--- src/rtl/risc_defs.sv ---
// Shared RISC definitions used by the datapath and the boot loader.
// Contents: instruction/byte widths, byte-lane constants, the loader FSM
// state encoding, and a helper that decodes the loader's busy states.
package risc_defs;

  localparam int INSTR_W         = 32;
  localparam int BYTE_W          = 8;
  localparam int BYTES_PER_INSTR = INSTR_W / BYTE_W;
  localparam int LANE_IDX_W      = 2;

  // Little-endian lane numbering: lane 0 holds bits 7:0, lane 3 holds bits 31:24.
  localparam logic [LANE_IDX_W-1:0] LANE_FIRST = 2'd0;
  localparam logic [LANE_IDX_W-1:0] LANE_LAST  = 2'd3;

  typedef enum logic [2:0] {
    ST_IDLE  = 3'd0,
    ST_LOAD  = 3'd1,
    ST_WRITE = 3'd2,
    ST_CHECK = 3'd3,
    ST_DONE  = 3'd4
  } loader_state_t;

  function automatic logic is_busy_state(input loader_state_t s);
    return (s == ST_LOAD) || (s == ST_WRITE) || (s == ST_CHECK);
  endfunction

endpackage

--- src/rtl/byte_assembler.sv ---
// Assembles a little-endian byte stream into 32-bit words.
// Ports:
//   clk, Reset   - system clock, synchronous active-high reset
//   clear        - discards any partial word and restarts at lane 0
//   byte_en      - a byte is accepted this cycle
//   byte_data    - the accepted byte
//   word_valid   - high in the cycle the 4th byte of a word is accepted
//   word_next    - the complete word including the byte being accepted;
//                  meaningful while word_valid is high
module byte_assembler
  import risc_defs::*;
(
  input  logic               clk,
  input  logic               Reset,
  input  logic               clear,
  input  logic               byte_en,
  input  logic [BYTE_W-1:0]  byte_data,
  output logic               word_valid,
  output logic [INSTR_W-1:0] word_next
);

  logic [LANE_IDX_W-1:0] lane;
  logic [INSTR_W-1:0]    shift_q;

  // Bytes enter at the top and move down, so after four bytes the first
  // one sits in bits 7:0.
  assign word_next  = {byte_data, shift_q[INSTR_W-1:BYTE_W]};
  assign word_valid = byte_en && (lane == LANE_LAST);

  always_ff @(posedge clk) begin
    if (Reset || clear) begin
      lane    <= LANE_FIRST;
      shift_q <= '0;
    end else if (byte_en) begin
      lane    <= lane + 1'b1;   // wraps 3 -> 0 at a word boundary
      shift_q <= word_next;
    end
  end

endmodule

--- src/rtl/imem_loader.sv ---
// Boot-time instruction-memory writer. Takes a byte stream, writes whole
// instructions to imem from address 0 upward, then checks a trailing
// checksum word against the running sum and releases the core on success.
// Ports:
//   clk, Reset              - system clock, synchronous active-high reset
//   start, word_count       - begin a load of word_count instructions
//   byte_data/valid/ready   - incoming byte stream handshake
//   imem_we/addr/wdata      - instruction memory write port
//   cpu_hold                - core reset; low only after a good load
//   busy, done, cksum_err   - status
//
// state    | meaning
// ---------+--------------------------------------------------------
// ST_IDLE  | waiting for start, core held
// ST_LOAD  | collecting bytes of the next instruction
// ST_WRITE | one-cycle imem write, sum update, word counter advance
// ST_CHECK | collecting the checksum word
// ST_DONE  | load finished; cksum_err valid, start re-arms
module imem_loader
  import risc_defs::*;
#(
  parameter int ADDR_W = 6
) (
  input  logic               clk,
  input  logic               Reset,
  input  logic               start,
  input  logic [ADDR_W:0]    word_count,
  input  logic [BYTE_W-1:0]  byte_data,
  input  logic               byte_valid,
  output logic               byte_ready,
  output logic               imem_we,
  output logic [ADDR_W-1:0]  imem_addr,
  output logic [INSTR_W-1:0] imem_wdata,
  output logic               cpu_hold,
  output logic               busy,
  output logic               done,
  output logic               cksum_err
);

  localparam logic [ADDR_W:0] MAX_WORDS = {1'b1, {ADDR_W{1'b0}}};

  loader_state_t      state, state_nxt;
  logic               cksum_err_nxt;
  logic [ADDR_W:0]    count_q;
  logic [ADDR_W:0]    word_cnt;
  logic [ADDR_W:0]    word_cnt_inc;
  logic [INSTR_W-1:0] sum;
  logic               byte_en;
  logic               start_ok;
  logic               count_bad;
  logic               asm_word_valid;
  logic [INSTR_W-1:0] asm_word;

  // byte_ready is a register, so the handshake has no combinational
  // path from byte_valid back to byte_ready.
  assign byte_en      = byte_valid && byte_ready;
  assign start_ok     = start && ((state == ST_IDLE) || (state == ST_DONE));
  assign count_bad    = (word_count == '0) || (word_count > MAX_WORDS);
  assign word_cnt_inc = word_cnt + 1'b1;   // one spare bit, so 2^ADDR_W fits

  byte_assembler u_asm (
    .clk        (clk),
    .Reset      (Reset),
    .clear      (start_ok),
    .byte_en    (byte_en),
    .byte_data  (byte_data),
    .word_valid (asm_word_valid),
    .word_next  (asm_word)
  );

  always_comb begin
    state_nxt     = state;
    cksum_err_nxt = cksum_err;
    case (state)
      ST_IDLE, ST_DONE: begin
        if (start) begin
          state_nxt     = count_bad ? ST_DONE : ST_LOAD;
          cksum_err_nxt = count_bad;
        end
      end
      ST_LOAD: begin
        if (asm_word_valid) state_nxt = ST_WRITE;
      end
      ST_WRITE: begin
        state_nxt = (word_cnt_inc == count_q) ? ST_CHECK : ST_LOAD;
      end
      ST_CHECK: begin
        if (asm_word_valid) begin
          state_nxt     = ST_DONE;
          cksum_err_nxt = (asm_word != sum);
        end
      end
      default: state_nxt = ST_IDLE;
    endcase
  end

  // Outputs are registered from the next state so they line up with it.
  always_ff @(posedge clk) begin
    if (Reset) begin
      state      <= ST_IDLE;
      cksum_err  <= 1'b0;
      byte_ready <= 1'b0;
      imem_we    <= 1'b0;
      imem_addr  <= '0;
      imem_wdata <= '0;
      cpu_hold   <= 1'b1;
      busy       <= 1'b0;
      done       <= 1'b0;
      count_q    <= '0;
      word_cnt   <= '0;
      sum        <= '0;
    end else begin
      state      <= state_nxt;
      cksum_err  <= cksum_err_nxt;
      byte_ready <= (state_nxt == ST_LOAD) || (state_nxt == ST_CHECK);
      imem_we    <= (state_nxt == ST_WRITE);
      busy       <= is_busy_state(state_nxt);
      done       <= (state_nxt == ST_DONE);
      cpu_hold   <= !((state_nxt == ST_DONE) && !cksum_err_nxt);

      if (start_ok && !count_bad) begin
        count_q  <= word_count;
        word_cnt <= '0;
        sum      <= '0;
      end

      if ((state == ST_LOAD) && asm_word_valid) begin
        imem_addr  <= word_cnt[ADDR_W-1:0];
        imem_wdata <= asm_word;
      end

      if (state == ST_WRITE) begin
        word_cnt <= word_cnt_inc;
        sum      <= sum + imem_wdata;
      end
    end
  end

endmodule

--- config.mk ---
export PLATFORM = asap7
export DESIGN_NAME = imem_loader
export DESIGN_NICKNAME = d
export VERILOG_FILES = /design/src/rtl/risc_defs.sv /design/src/rtl/byte_assembler.sv /design/src/rtl/imem_loader.sv
export SDC_FILE = /design/constraint.sdc
export NUM_CORES = 1
export LEC_CHECK = 0
export BUFFER_PORTS_ARGS = -buffer_cell BUFx2_ASAP7_75t_R
export CORE_ASPECT_RATIO = 0.7
export CORE_MARGIN = 1.2
export CORE_UTILIZATION = 44
export CORNER = BC
export DETAILED_ROUTE_END_ITERATION = 8
export GPL_TIMING_DRIVEN = 0
export SLEW_MARGIN = 20
export SYNTH_ARGS = -nofsm -noshare
export SYNTH_HDL_FRONTEND = slang
export SYNTH_HIERARCHICAL = 1
export SYNTH_MINIMUM_KEEP_SIZE = 0
export SYNTH_SLANG_ARGS = --single-unit
--- constraint.sdc ---
# times in ps, capacitances in fF
create_clock -name clk -period 650 [get_ports clk]
set_input_delay 97.5 -clock clk [delete_from_list [all_inputs] [get_ports clk]]
set_output_delay 97.5 -clock clk [all_outputs]
set_load 0.5 [all_outputs]
# After elaboration in Yosys (flattened, before gate mapping)
# Index checks and enable logic that the tools add are counted.
[op_classes]
multipliers = 0
n_bitwise = 0
n_reduce_logical = 19
n_eq_ne = 11
shifts = 0
div_mod_pow = 0
add_sub_neg = 3
mux = 13
n_lt_le_gt_ge = 1
[op_table]
columns = ["op", "count"]
rows = [
  ["$mux 32", 2],
  ["$add 32x32->32", 1],
  ["$ne 32x32->1", 1],
  ["$mux 7", 2],
  ["$eq 3x2->1 const B", 4],
  ["$mux 3", 4],
  ["$pmux 3 s4", 1],
  ["$add 7x1->7 const B", 1],
  ["$eq 7x7->1", 1],
  ["$gt 7x7->1 const B", 1],
  ["$logic_not 7->1", 1],
  ["$eq 3x1->1 const B", 2],
  ["$eq 3x3->1 const B", 2],
  ["$logic_and 1x1->1", 6],
  ["$logic_or 1x1->1", 6],
  ["$logic_not 1->1", 3],
  ["$logic_not 3->1", 1],
  ["$add 2x1->2 const B", 1],
  ["$eq 2x2->1 const B", 1],
  ["$mux 1", 2],
  ["$mux 2", 1],
  ["$pmux 1 s2", 1],
  ["$reduce_bool 2->1", 1],
  ["$reduce_or 2->1", 1],
]
[word_totals]
ff_bits = 127
elab_cells = 61
latch_bits = 0
rom_bits = 0
n_memories = 0
input_bits = 19
out_inout_bits = 44
mem_bits_rw = 0

# Logic depth before layout (Yosys ltp)
# Gate-level depths: netlist of the first run.
[depth]
word_depth = 8
depth_mapped = 12
ltp_nobuf = 11

# Modules after synthesis
# The synthesis of the first run kept the hierarchy.
[by_module_without_submodules]
columns = ["module", "seq_area_each_um2", "n_inst", "area_each_um2", "cells_per_inst"]
rows = [
  ["imem_loader", 26.536, 1, 104.218, 859],
  ["byte_assembler", 7.582, 1, 16.053, 123],
]

# Worst setup path after synthesis of the first run
# No wires, ideal clock.
[synth_path]
kind = "in2reg"
startpoint = "in byte_valid"
endpoint = "reg imem_wdata[16]"
arrival_ps = 297.9
path_stages = 11
path_buffers = 3
setup_time_ps = 10.1
path_slack_ps = 342.0
required_ps = 639.9
path_cell_list = "AND2x2 > BUFx12f > INVx11 > OR3x1 > INVx1 > INVx1 > OR3x1 > BUFx2 > BUFx2 > OR3x1 > OA211x2"
[synth_between]
elab_chain_len = 3
[synth_lines]
columns = ["element", "line_no", "source"]
rows = [
  ["from (decl)", "imem_loader.sv:29", "input logic byte_valid,"],
  ["$logic_and 1x1->1", "imem_loader.sv:56", "assign byte_en = byte_valid && byte_ready;"],
  ["$logic_and 1x1->1", "byte_assembler.sv:28", "assign word_valid = byte_en && (lane == LANE_LAST);"],
  ["net asm_word_valid", "imem_loader.sv:51", "logic asm_word_valid;"],
  ["$logic_and 1x1->1", "imem_loader.sv:127", "if ((state == ST_LOAD) && asm_word_valid) begin"],
  ["to (signal assigned)", "imem_loader.sv:129", "imem_wdata <= asm_word;"],
  ["to (decl)", "imem_loader.sv:33", "output logic [INSTR_W-1:0] imem_wdata,"],
]
# The timed path passes the listed nets, and every way through them passes these cells.
# A chain may end at the register's enable or synchronous reset.

# Final worst setup path of the first run
[layout_path]
startpoint = "reg sum[0]"
endpoint = "reg sum[30]"
[layout_between]
elab_chain_len = 2
[layout_lines]
columns = ["element", "line_no", "source"]
rows = [
  ["from (decl)", "imem_loader.sv:47", "logic [INSTR_W-1:0] sum;"],
  ["from (signal assigned)", "imem_loader.sv:134", "sum <= sum + imem_wdata;"],
  ["$add 32x32->32", "imem_loader.sv:134", ""],
  ["$mux 32", "imem_loader.sv:132", "if (state == ST_WRITE) begin"],
]
# No other way between the ends.

==> results of run 1 <==
## kinds of logic (layout without fill, tap and decap cells)
family | count (synthesis) | in the layout | share of synthesized area, %
AO/OA/AOI/OAI | 240 | 240 | 23.3
buffers and inverters | 201 | 295 | 9.92
flip-flops | 117 | 117 | 28.4
XOR/XNOR | 90 | 90 | 12.0
adder cells (fa/ha/maj) | 31 | 31 | 3.44
AND/OR/NAND/NOR | 303 | 303 | 22.9
## worst reg2reg max path, delay by kind of cell, from the launching register on
kind            cells  stage delay, ps
compound gates      6             143
fa+ha+maj           3              73
flops               1              52
simple gates        2              38
## metrics by stage
stage | std cells | hold slack [ps]
3_5_place_dp | 1144 | 49.8
3_3_place_gp | 1144 | 50.1
6_report | 1176 | 50.6
2_1_floorplan | 982 | 47.8
4_1_cts | 1176 | 50.6
5_1_grt | 1176 | 50.1
## how the worst max path moves through the flow
stage	endpoint	slack [ps]
2_1_floorplan	imem_wdata[16]	342
3_3_place_gp	word_cnt[3]	302
3_5_place_dp	word_cnt[3]	302
4_1_cts	sum[30]	341
5_1_grt	sum[30]	331
6_report	sum[30]	340
## where the power goes
group          internal, mW  switching (mW)
Combinational        0.0234          0.0248
Clock                 0.200           0.139
Sequential            0.277         0.00317
Total                 0.501           0.167
## sequential cells by signal, indices dropped and copies added (netlist names), 2 cells and up
| signal | flops |
|---|---|
| count_q | 7 |
| imem_addr | 6 |
| imem_wdata | 32 |
| u_asm/shift_q | 24 |
| word_cnt | 7 |
| sum | 32 |
| state | 2 |
| u_asm/lane | 2 |
## area by class of cell
class	count	area share, %
Multi-Input combinational cell	664	55.6
Buffer	82	4.93
Timing Repair Buffer	62	3.39
Sequential cell	117	25.6
Tap cell	100	2.18
Clock inverter	11	1.09
Clock buffer	21	3.25
Inverter	119	4.01
## routing by layer
metal / wire length, µm / share of wire [%]
M7: 0 / 0
M6: 0 / 0
M5: 46 / 1.5
M4: 304 / 9.9
M3: 1270 / 41
M2: 1450 / 47
## layout by cell type, fill, tap and decap left out, types with 3 or more instances in the layout
cell	netlist	layout
BUFx2_ASAP7_75t_R	75	138
INVx1_ASAP7_75t_R	118	118
DFFHQNx1_ASAP7_75t_R	117	117
OA211x2_ASAP7_75t_R	82	82
OR3x1_ASAP7_75t_R	75	75
NAND2x1_ASAP7_75t_R	67	67
XOR2x2_ASAP7_75t_R	64	64
OA21x2_ASAP7_75t_R	56	56
AO21x1_ASAP7_75t_R	34	34
NOR2x1_ASAP7_75t_R	33	33
AND3x1_ASAP7_75t_R	32	32
MAJx2_ASAP7_75t_R	30	30
OR2x2_ASAP7_75t_R	29	29
AND2x2_ASAP7_75t_R	28	28
XNOR2x2_ASAP7_75t_R	26	26
AOI21x1_ASAP7_75t_R	18	18
OAI21x1_ASAP7_75t_R	17	17
BUFx10_ASAP7_75t_R	0	16
AND4x1_ASAP7_75t_R	13	13
AOI211x1_ASAP7_75t_R	9	9
OR4x1_ASAP7_75t_R	9	9
OA31x2_ASAP7_75t_R	7	7
AND5x1_ASAP7_75t_R	7	7
AO221x1_ASAP7_75t_R	5	5
INVx3_ASAP7_75t_R	0	4
INVx5_ASAP7_75t_R	0	4
NOR3x1_ASAP7_75t_R	3	3
NAND3x1_ASAP7_75t_R	3	3
AOI22x1_ASAP7_75t_R	3	3
==> impl_results.rst, run 1 <==
.. list-table::
   :header-rows: 1

   * - Metric
     - Value
   * - Result of the run
     - complete, no violations
   * - Ratio of cells with drive above 1 in the final layout
     - between 40% and 50%
   * - Global-route track usage on M2
     - 28.4%
   * - Crit. End Element
     - register
   * - Grt M4 use
     - ~3.1%
   * - Worst Hold Class
     - reg -> reg
   * - Number of levels in the clock H-tree
     - 4
   * - Unrepaired setup endpoints after global routing
     - no
   * - Number of failing hold endpoints at the final stage
     - 0
   * - Number of search-and-repair iterations in the first detailed-routing pass
     - 4
   * - Post-CTS Setup Repair Bufs
     - 0
   * - Die boundary width
     - ~22 µm
   * - Share of the clock period used by the worst path after layout
     - between 40% and 50%
   * - Placeable core region
     - 266 µm²
   * - Number of buffers added on ports
     - 62
   * - Reported max-cap violation count
     - 0
   * - Layout overhead on the synthesized area
     - 11.0%
   * - End of the worst register-to-register path
     - sum[30]
   * - Sum of overflow across all layers after global routing
     - 0
   * - I/O pin total
     - 63
   * - Synthesized area per cell
     - 0.122 µm²
   * - Unique masters post-synth
     - 43
   * - R2R Path Start
     - sum[0]
   * - Wire length per cell after detailed routing
     - roughly 2.6 µm
   * - Number of instances resized during post-cts repair
     - 0
   * - Final instance area
     - 134 µm²
   * - Total of warnings raised by yosys
     - 33
   * - Total clock buffers created by CTS
     - 17
   * - Net count reported at finish
     - around 1100
   * - CP max-delay cell
     - DFFHQNx1_ASAP7_75t_R
   * - Clock tree from TritonCTS
     - built
   * - Final weighted congestion in routability-driven placement
     - ~0.6
   * - Total number of vias
     - 9100
   * - Post-detail-place hpwl
     - 2370 µm
   * - Sequential fraction of the synthesis area
     - 28.4%
   * - Leakage power figure
     - 97.9 nW
   * - # rows
     - 50
   * - Clock tree sinks
     - ~120
   * - Sequential standard cell area
     - ~34 µm²
   * - Starting DRC count in detailed routing
     - 238
   * - Worst Hold Endpoint
     - word_cnt[6]
   * - Clk slew on worst S/H paths
     - 13 ps
   * - Pins Over Slew Limit
     - 0
   * - Final wirelength
     - 3080 µm
   * - Worst path most repeated cell
     - AO21x1_ASAP7_75t_R
   * - Buffers and inverters on the worst path
     - 0
   * - Layer carrying the most global-route usage
     - M2
   * - Source-to-sink clock delay at the later pin of the worst-skew pair
     - 67 ps
   * - Area used by multi-input combinational logic
     - 74.2 µm²
   * - Clk buf depth
     - 2
   * - Top cell type by total area after synthesis
     - DFFHQNx1_ASAP7_75t_R
   * - Total Power Consumption
     - between 0.6 and 0.7 mW
   * - Cell count of the worst hold path
     - 2
   * - Die Ht
     - about 16 µm
   * - Pre-CTS setup slack
     - just over 300 ps
   * - Measured slew at the worst slew-check pin
     - 63.6 ps
   * - Area after DPL
     - approximately 130 µm²
   * - Highest achievable clock rate
     - around 3200 MHz
   * - Crit-path cells
     - NOR2x1 -> FAx1 -> MAJx2 -> MAJx2 -> OAI21x1 -> AO221x2 -> AO21x1 -> AO21x1 -> AO21x1 -> OA211x2 -> OR3x2
   * - Count of endpoints failing setup in the final report
     - 0
   * - Critical path startpoint
     - sum[0]
   * - Startpoint of the lowest-slack hold path
     - word_cnt[6]
   * - Fillcell total
     - 1467
   * - DIE AREA
     - 360 µm²
   * - Initial core utilization
     - 45.2%
   * - Type of origin of the critical path
     - register
   * - Fraction of M3 tracks used by global routing
     - 17.1%
   * - Final core utilization
     - approximately half
   * - Mapped Nets
     - between 1000 and 1500
   * - First-pass GRT wire length
     - about 4500 µm
   * - Max-Slew Margin vs Limit
     - 80.1%
   * - Number of cells on the worst reg-to-reg path
     - 11
   * - Share of Yosys cell area claimed by the top area cell type
     - 28.4%
   * - Largest net degree at the start of global routing
     - 17
   * - Kind of cell adding the most delay to the critical path
     - compound AO/OA/AOI/OAI gates
   * - DRC violations left
     - 0
   * - Number of global-route vias before repair
     - just under 8000
   * - Buffer cell driving the clock tree root
     - BUFx4_ASAP7_75t_R
   * - Area of the mapped netlist
     - about 120 µm²
   * - Crit path kind
     - reg -> reg
   * - List of most frequent post-synthesis cells
     - INVx1_ASAP7_75t_R (118), DFFHQNx1_ASAP7_75t_R (117), OA211x2_ASAP7_75t_R (82)
   * - Quantity of hold-fixing buffers added after cts
     - 0
   * - Sum of negative setup slack
     - 0 ps
   * - CP arrival
     - 372 ps
   * - Delay of the slowest critical-path stage
     - between 50 and 60 ps
   * - Post-layout worst setup margin
     - 340 ps
   * - Mean number of vias per cell
     - 7.74
   * - Worst vdd rail ir drop
     - 1.90 mV
   * - Min Clock Period, post-route
     - 310 ps
   * - Pwr/cell area
     - 5000 nW/µm²
   * - Required time of the critical path
     - 712 ps
   * - Synth Flop Type
     - DFFHQNx1_ASAP7_75t_R
   * - #FFs+latches synth
     - ~120
   * - Global-route usage over all layers
     - 10.3%
   * - Leading cell types by total area after synthesis
     - DFFHQNx1_ASAP7_75t_R (28%), XOR2x2_ASAP7_75t_R (8.5%), OA211x2_ASAP7_75t_R (8.0%), OR3x1_ASAP7_75t_R (5.5%), NAND2x1_ASAP7_75t_R (4.9%)
   * - Most frequently used cell type in the post-synthesis netlist
     - INVx1_ASAP7_75t_R
   * - Async set-or-reset flop fraction in the synthesized netlist
     - 0%
   * - Maximum fanout encountered on the critical timing path
     - 5
   * - CP Depth
     - 11
   * - Internal reg-to-reg setup slack
     - 340 ps
   * - Routed Antenna Nets
     - 0
   * - Post-synthesis instance total
     - just under 1000
   * - Clock Skew
     - ~7.2 ps
   * - Antenna diode count
     - 0
No activity file was read; power rests on OpenSTA's default activity.
==> run 2: changes to the inputs <==
clock period = 310 ps   (was 650 ps; I/O delays follow)
==> impl_results.rst, run 2 (same netlist as run 1, synthesis figures left out) <==
.. list-table::
   :header-rows: 1

   * - Metric
     - Value
   * - Leading cell type in the layout, fill and taps excluded
     - BUFx2_ASAP7_75t_R
   * - Antenna diode count
     - 0 (unchanged)
   * - Number of failing hold endpoints at the final stage
     - 0 (unchanged)
   * - Initial core utilization
     - 45.2% (unchanged)
   * - Starting DRC count in detailed routing
     - 237 (-0.42%)
   * - Number of buffers added on ports
     - 62 (unchanged)
   * - Min Clock Period, post-route
     - 300 ps (-9.87 ps)
   * - Pins Over Slew Limit
     - 0 (unchanged)
   * - Number of levels in the clock H-tree
     - 4 (unchanged)
   * - Ratio of cells with drive above 1 in the final layout
     - 48.2% (+0.95 points)
   * - Delay of the slowest critical-path stage
     - 50 ps (-2 ps)
   * - CP max-delay cell
     - DFFHQNx2_ASAP7_75t_R
   * - Total number of vias
     - 9127 (+0.30%)
   * - DIE AREA
     - 360 µm² (unchanged)
   * - Number of global-route vias before repair
     - 7724 (unchanged)
   * - Wire length per cell after detailed routing
     - 2.60 µm (-0.68%)
   * - Count of endpoints failing setup in the final report
     - 0 (unchanged)
   * - Crit. End Element
     - register
   * - Placeable core region
     - 266 µm² (unchanged)
   * - Number of search-and-repair iterations in the first detailed-routing pass
     - 4 (unchanged)
   * - Die Ht
     - 16.2 µm (unchanged)
   * - Share of the clock period used by the worst path after layout
     - 96.7% (+49 points)
   * - Unrepaired setup endpoints after global routing
     - no
   * - Largest net degree at the start of global routing
     - 17 (unchanged)
   * - Crit-path cells
     - NOR2x1 -> FAx1 -> MAJx2 -> MAJx2 -> OAI21x1 -> AO221x2 -> AO21x2 -> AO21x1 -> AO21x2 -> OA211x2 -> OR3x2
   * - Buffer cell driving the clock tree root
     - BUFx4_ASAP7_75t_R
   * - Measured slew at the worst slew-check pin
     - 62.4 ps (-1.26 ps)
   * - Pwr/cell area
     - 10400 nW/µm² (+110%)
   * - Leakage power figure
     - 99.1 nW (+1.2%)
   * - Clk buf depth
     - 2 (unchanged)
   * - Required time of the critical path
     - 371 ps (-341 ps)
   * - Clk slew on worst S/H paths
     - 13 ps (about the same)
   * - DRC violations left
     - 0 (unchanged)
   * - Crit path kind
     - reg -> reg
   * - Highest achievable clock rate
     - 3330 MHz (+3.3%)
   * - Final wirelength
     - 3080 µm (+0.16%)
   * - Post-detail-place hpwl
     - 2370 µm (unchanged)
   * - Final instance area
     - 134 µm² (+0.67%)
   * - I/O pin total
     - 63 (unchanged)
   * - Clock tree from TritonCTS
     - built
   * - Global-route usage over all layers
     - 10.3% (unchanged)
   * - CP arrival
     - 361 ps (-11 ps)
   * - Clock Skew
     - 6.48 ps (-0.753 ps)
   * - Pre-CTS setup slack
     - -0.491 ps (-302 ps)
   * - Length of routed wiring on M2
     - 1450 µm (-0.41%)
   * - Mean number of vias per cell
     - 7.70 (-0.55%)
   * - Result of the run
     - complete, no violations
   * - Area used by multi-input combinational logic
     - 74.3 µm² (about the same)
   * - Sequential standard cell area
     - 34.1 µm² (about the same)
   * - Worst vdd rail ir drop
     - 3.97 mV (+110%)
   * - Source-to-sink clock delay at the later pin of the worst-skew pair
     - 66 ps (about the same)
   * - # rows
     - 50 (unchanged)
   * - Area after DPL
     - 128 µm² (unchanged)
   * - Net count reported at finish
     - 1093 (+0.92%)
   * - First-pass GRT wire length
     - 4460 µm (unchanged)
   * - Max-Slew Margin vs Limit
     - 80.5% (+0.39 points)
   * - Sum of overflow across all layers after global routing
     - 0 (unchanged)
   * - Fillcell total
     - 1462 (-0.34%)
   * - Reported max-cap violation count
     - 0 (unchanged)
   * - M4 wirelength from detailed routing
     - 319 µm (+4.9%)
   * - Post-layout worst setup margin
     - 10.1 ps (-330 ps)
   * - Total clock buffers created by CTS
     - 17 (unchanged)
   * - Registers with the most flip-flops
     - imem_wdata (32), sum (32), u_asm/shift_q (24)
   * - Type of origin of the critical path
     - register
   * - Layout overhead on the synthesized area
     - 11.7%
   * - Maximum fanout encountered on the critical timing path
     - 5 (unchanged)
   * - Clock tree sinks
     - 117 (unchanged)
   * - Final weighted congestion in routability-driven placement
     - 0.587 (unchanged)
   * - Most frequent cells in the layout
     - BUFx2_ASAP7_75t_R (142), INVx1_ASAP7_75t_R (117), DFFHQNx1_ASAP7_75t_R (115)
   * - Worst Hold Class
     - in -> reg
   * - Routed Antenna Nets
     - 0 (unchanged)
   * - Die boundary width
     - 22.2 µm (unchanged)
   * - M3 Wirelength
     - 1270 µm (-0.31%)
## run 2: where the power goes
| part | switching, mW | internal (mW) |
|---|---|---|
| registers | 0.00669 | 0.581 |
| logic | 0.0526 | 0.0502 |
| clock network | 0.290 | 0.420 |
| total | 0.349 | 1.05 |
## run 2: what timing repair did
item	CTS	global route
endpoints found under the hold margin	0	6
endpoints found under the setup margin	0	18
resized for setup	0	7
setup buffers	0	4
hold buffers	0	6
## run 2: layout make-up
type,instances,share of cell area [%]
Buffer,82,4.91
Clock buffer,21,3.23
Clock inverter,11,1.08
Inverter,119,3.99
Multi-Input combinational cell,664,55.3
Sequential cell,117,25.4
Tap cell,100,2.17
Timing Repair Buffer,72,3.95
## run 2: critical path, delay by kind of cell (launching register included)
family	cells	cell delay (ps)
DFF	1	50
AOI/OAI and AO/OA	6	135
adders and majority gates	3	70
and+or+nand+nor	2	38
## run 2: final timing paths
check / from / endpoint / slack (ps) / depth (start not counted)
worst max register to register: sum[0] / sum[30] / 10 / 11
worst max-delay path: sum[0] / sum[30] / 10 / 11
worst min-delay path: word_count[5] / count_q[5] / 4 / 2
worst min register to register: word_cnt[6] / word_cnt[6] / 51 / 2
## run 2: per-stage QoR
step	util, %	power (mW)	hold WS [ps]	instances	setup TNS, ps
floorplan	-	0.683	47.8	982	0
global placement	48.0	0.706	50.1	1144	-0.524
detailed placement	48.0	0.706	49.8	1144	-0.491
CTS	50.2	1.40	1.86	1176	0
global route	50.5	1.43	0.0737	1186	0
finish	50.5	1.40	3.89	1186	0
## run 2: layer usage
| layer | track usage, % | part of all wire (%) |
|---|---|---|
| M7 | 0 | 0 |
| M5 | 1.75 | 1.5 |
| M2 | 28.4 | 47 |
| M4 | 3.10 | 10 |
| M3 | 17.1 | 41 |
| M6 | 0 | 0 |
==> run 3: changes to the inputs <==
ABC_AREA = 1   (was unset)
==> impl_results.rst, run 3 <==
.. list-table::
   :header-rows: 1

   * - Metric
     - Value
   * - Wire length per cell after detailed routing
     - 2.52 µm (-2.8%)
   * - Synthesized area per cell
     - 0.119 µm² (-2.9%)
   * - Unique masters post-synth
     - 37 (-14%)
   * - Maximum fanout encountered on the critical timing path
     - 5 (unchanged)
   * - Ratio of cells with drive above 1 in the final layout
     - 37.4% (-11 points)
   * - Pwr/cell area
     - 9990 nW/µm² (-4.2%)
   * - Unrepaired setup endpoints after global routing
     - no
   * - Critical path startpoint
     - sum[0]
   * - Highest achievable clock rate
     - 3700 MHz (+11%)
   * - Measured slew at the worst slew-check pin
     - 69.3 ps (+6.92 ps)
   * - Starting DRC count in detailed routing
     - 147 (-38%)
   * - Buffer cell driving the clock tree root
     - BUFx4_ASAP7_75t_R
   * - Registers with the most flip-flops
     - imem_wdata (32), sum (32), u_asm/shift_q (24)
   * - Sequential fraction of the synthesis area
     - 24.6% (-3.7 points)
   * - Initial core utilization
     - 45.0% (-0.20 points)
   * - Share of Yosys cell area claimed by the top area cell type
     - 24.6% (-3.7 points)
   * - Number of global-route vias before repair
     - 8831 (+14%)
   * - Worst hold slack across all endpoints
     - 3.33 ps (-0.556 ps)
   * - Leading cell types by total area after synthesis
     - DFFHQNx1_ASAP7_75t_R (25%), NAND2x1_ASAP7_75t_R (8.8%), AOI21x1_ASAP7_75t_R (8.8%), OAI21x1_ASAP7_75t_R (8.1%), NOR2x1_ASAP7_75t_R (7.8%)
   * - I/O pin total
     - 63 (unchanged)
   * - M3 Wirelength
     - 1480 µm (+17%)
   * - Number of failing hold endpoints at the final stage
     - 0 (unchanged)
   * - DRC violations left
     - 0 (unchanged)
   * - Async set-or-reset flop fraction in the synthesized netlist
     - 0% (unchanged)
   * - Number of buffers added on ports
     - 62 (unchanged)
   * - Area of the mapped netlist
     - 139 µm² (+15%)
   * - Min Clock Period, post-route
     - 271 ps (-29.4 ps)
   * - Post-synthesis instance total
     - 1165 (+19%)
   * - Internal reg-to-reg setup slack
     - 39 ps (+29 ps)
   * - Clock Skew
     - 5.32 ps (-1.16 ps)
   * - Layout overhead on the synthesized area
     - 11.3%
   * - Type of origin of the critical path
     - register
   * - Largest net degree at the start of global routing
     - 17 (unchanged)
   * - Clock tree from TritonCTS
     - built
   * - R2R Path Start
     - sum[0]
   * - Startpoint of the lowest-slack hold path
     - word_count[0]
   * - Most frequent cells in the layout
     - INVx1_ASAP7_75t_R (148), NAND2x1_ASAP7_75t_R (140), NOR2x1_ASAP7_75t_R (123)
   * - Most frequently used cell type in the post-synthesis netlist
     - INVx1_ASAP7_75t_R
   * - M4 wirelength from detailed routing
     - 253 µm (-21%)
   * - Antenna diode count
     - 0 (unchanged)
   * - Number of instances resized during post-cts repair
     - 0 (unchanged)
   * - Crit path kind
     - reg -> reg
   * - Total clock buffers created by CTS
     - 17 (unchanged)
   * - Required time of the critical path
     - 360 ps (-11 ps)
   * - Quantity of hold-fixing buffers added after cts
     - 3 (+3)
   * - Mapped Nets
     - 1185 (+18%)
   * - Length of routed wiring on M2
     - 1670 µm (+16%)
   * - CP endpoint
     - sum[28]
   * - Reported max-cap violation count
     - 0 (unchanged)
   * - Clk buf depth
     - 2 (unchanged)
   * - Post-detail-place hpwl
     - 2890 µm (+22%)
   * - Post-CTS Setup Repair Bufs
     - 0 (unchanged)
   * - Total number of vias
     - 9875 (+8.2%)
   * - Die boundary width
     - 23.6 µm (+6.5%)
   * - DIE AREA
     - 407 µm² (+13%)
   * - Final wirelength
     - 3460 µm (+12%)
   * - Leakage power figure
     - 108 nW (+9.1%)
   * - CP arrival
     - 321 ps (-41 ps)
   * - Clk slew on worst S/H paths
     - 13 ps (about the same)
   * - Result of the run
     - complete, no violations
   * - Clock tree sinks
     - 117 (unchanged)
   * - # rows
     - 54 (+8.0%)
   * - Mean number of vias per cell
     - 7.20 (-6.4%)
   * - Number of cells on the worst reg-to-reg path
     - 10 (-1)
   * - List of most frequent post-synthesis cells
     - INVx1_ASAP7_75t_R (148), NAND2x1_ASAP7_75t_R (140), NOR2x1_ASAP7_75t_R (123)
   * - Source-to-sink clock delay at the later pin of the worst-skew pair
     - 65 ps (-2 ps)
   * - Sum of negative setup slack
     - 0 ps (unchanged)
   * - Top cell type by total area after synthesis
     - DFFHQNx1_ASAP7_75t_R
   * - Worst vdd rail ir drop
     - 5.07 mV (+28%)
   * - Number of search-and-repair iterations in the first detailed-routing pass
     - 4 (unchanged)
   * - Synth Flop Type
     - DFFHQNx1_ASAP7_75t_R
   * - Worst Hold Class
     - in -> reg
   * - #FFs+latches synth
     - 117 (unchanged)
   * - Global-route usage over all layers
     - 10.3% (+0.015 points)
   * - Net count reported at finish
     - 1270 (+16%)
   * - Crit. End Element
     - register
   * - Final weighted congestion in routability-driven placement
     - 0.612 (+4.3%)
   * - First-pass GRT wire length
     - 5090 µm (+14%)
   * - Count of endpoints failing setup in the final report
     - 0 (unchanged)
   * - Max-Slew Margin vs Limit
     - 78.4% (-2.2 points)
   * - Fillcell total
     - 1683 (+15%)
   * - Share of the clock period used by the worst path after layout
     - 87.3% (-9.5 points)
   * - End of the worst register-to-register path
     - sum[28]
   * - Number of levels in the clock H-tree
     - 4 (unchanged)
   * - Leading cell type in the layout, fill and taps excluded
     - INVx1_ASAP7_75t_R
   * - Routed Antenna Nets
     - 0 (unchanged)
   * - Die Ht
     - 17.2 µm (+6.2%)
   * - Sum of overflow across all layers after global routing
     - 0 (unchanged)
   * - Placeable core region
     - 308 µm² (+16%)
   * - Total of warnings raised by yosys
     - 33 (unchanged)
   * - Pins Over Slew Limit
     - 0 (unchanged)
==> run 3: changes by cell type after synthesis, moves of 30 or more <==
| cell | delta |
|---|---|
| BUFx2_ASAP7_75t_R | -41 |
| NAND2x1_ASAP7_75t_R | +73 |
| OAI21x1_ASAP7_75t_R | +79 |
| OR3x1_ASAP7_75t_R | -74 |
| AOI21x1_ASAP7_75t_R | +86 |
| NOR2x1_ASAP7_75t_R | +90 |
| OA211x2_ASAP7_75t_R | -75 |
| INVx1_ASAP7_75t_R | +30 |
| OA21x2_ASAP7_75t_R | +44 |
==> run 3: per-layer routing <==
layer	share of wire (%)	global-route usage (%)	vias to the layer above
M3	43	18.1	448
M6	0	0	0
M7	0	0	-
M4	7.3	2.65	57
M1	-	-	3863
M2	48	27.6	5507
M5	1.6	1.82	0
==> run 3: cell families after synthesis <==
kind of cell | Yosys count | synth area share (%)
XOR/XNOR | 92 | 10.7
buffers and inverters | 222 | 9.67
AND/OR/NAND/NOR | 397 | 27.8
AO/OA/AOI/OAI | 333 | 26.8
adder cells (fa/ha/maj) | 4 | 0.432
flip-flops | 117 | 24.6
==> run 3: worst min path at each step <==
stage              endpoint  slack, ps  cells past startpoint
2_1_floorplan  imem_addr[1]         35                      1
3_3_place_gp   imem_addr[1]         36                      1
3_5_place_dp   imem_addr[1]         36                      1
4_1_cts          count_q[0]        0.2                      2
5_1_grt          count_q[0]        0.3                      2
6_report         count_q[0]          3                      2
==> run 3: power by group <==
group | total [mW] | switching, mW | internal, mW
Sequential | 0.586 | 0.00642 | 0.579
Clock | 0.855 | 0.324 | 0.531
Combinational | 0.0986 | 0.0557 | 0.0428
Total | 1.54 | 0.386 | 1.15
==> run 3: per-stage QoR <==
stage          instance area, µm²  std cells  util, %  total power [mW]  setup WS (ps)
2_1_floorplan                 139       1165        -             0.680           68.2
3_3_place_gp                  146       1335     47.5             0.702           37.0
3_5_place_dp                  146       1335     47.5             0.702           35.1
4_1_cts                       154       1370     50.1              1.54           39.5
5_1_grt                       154       1371     50.1              1.57           27.1
6_report                      154       1371     50.1              1.54           39.5
==> run 3: cell type report <==
| cell class | instances | area [µm²] | share of cell area [%] |
|---|---|---|---|
| timing repair buffer | 66 | 4.81 | 3.12 |
| clock buffer | 22 | 5.35 | 3.47 |
| inverter | 159 | 7.22 | 4.68 |
| buffer | 63 | 6.18 | 4.01 |
| tap | 108 | 3.15 | 2.04 |
| clock inverter | 10 | 2.33 | 1.51 |
| multi-input combinational | 826 | 91.0 | 59.0 |
| sequential | 117 | 34.1 | 22.1 |
==> run 3: critical path, cell delays in order (launching register included) <==
cell and delay (ps):
DFFHQNx1_ASAP7_75t_R 57, NOR2x2_ASAP7_75t_R 19, FAx1_ASAP7_75t_R 40, INVx1_ASAP7_75t_R 28
NAND2x1_ASAP7_75t_R 21, AOI21x1_ASAP7_75t_R 17, NAND3x1_ASAP7_75t_R 23, AOI21x1_ASAP7_75t_R 16
NOR3x1_ASAP7_75t_R 11, OAI21x1_ASAP7_75t_R 10, AOI21x1_ASAP7_75t_R 10
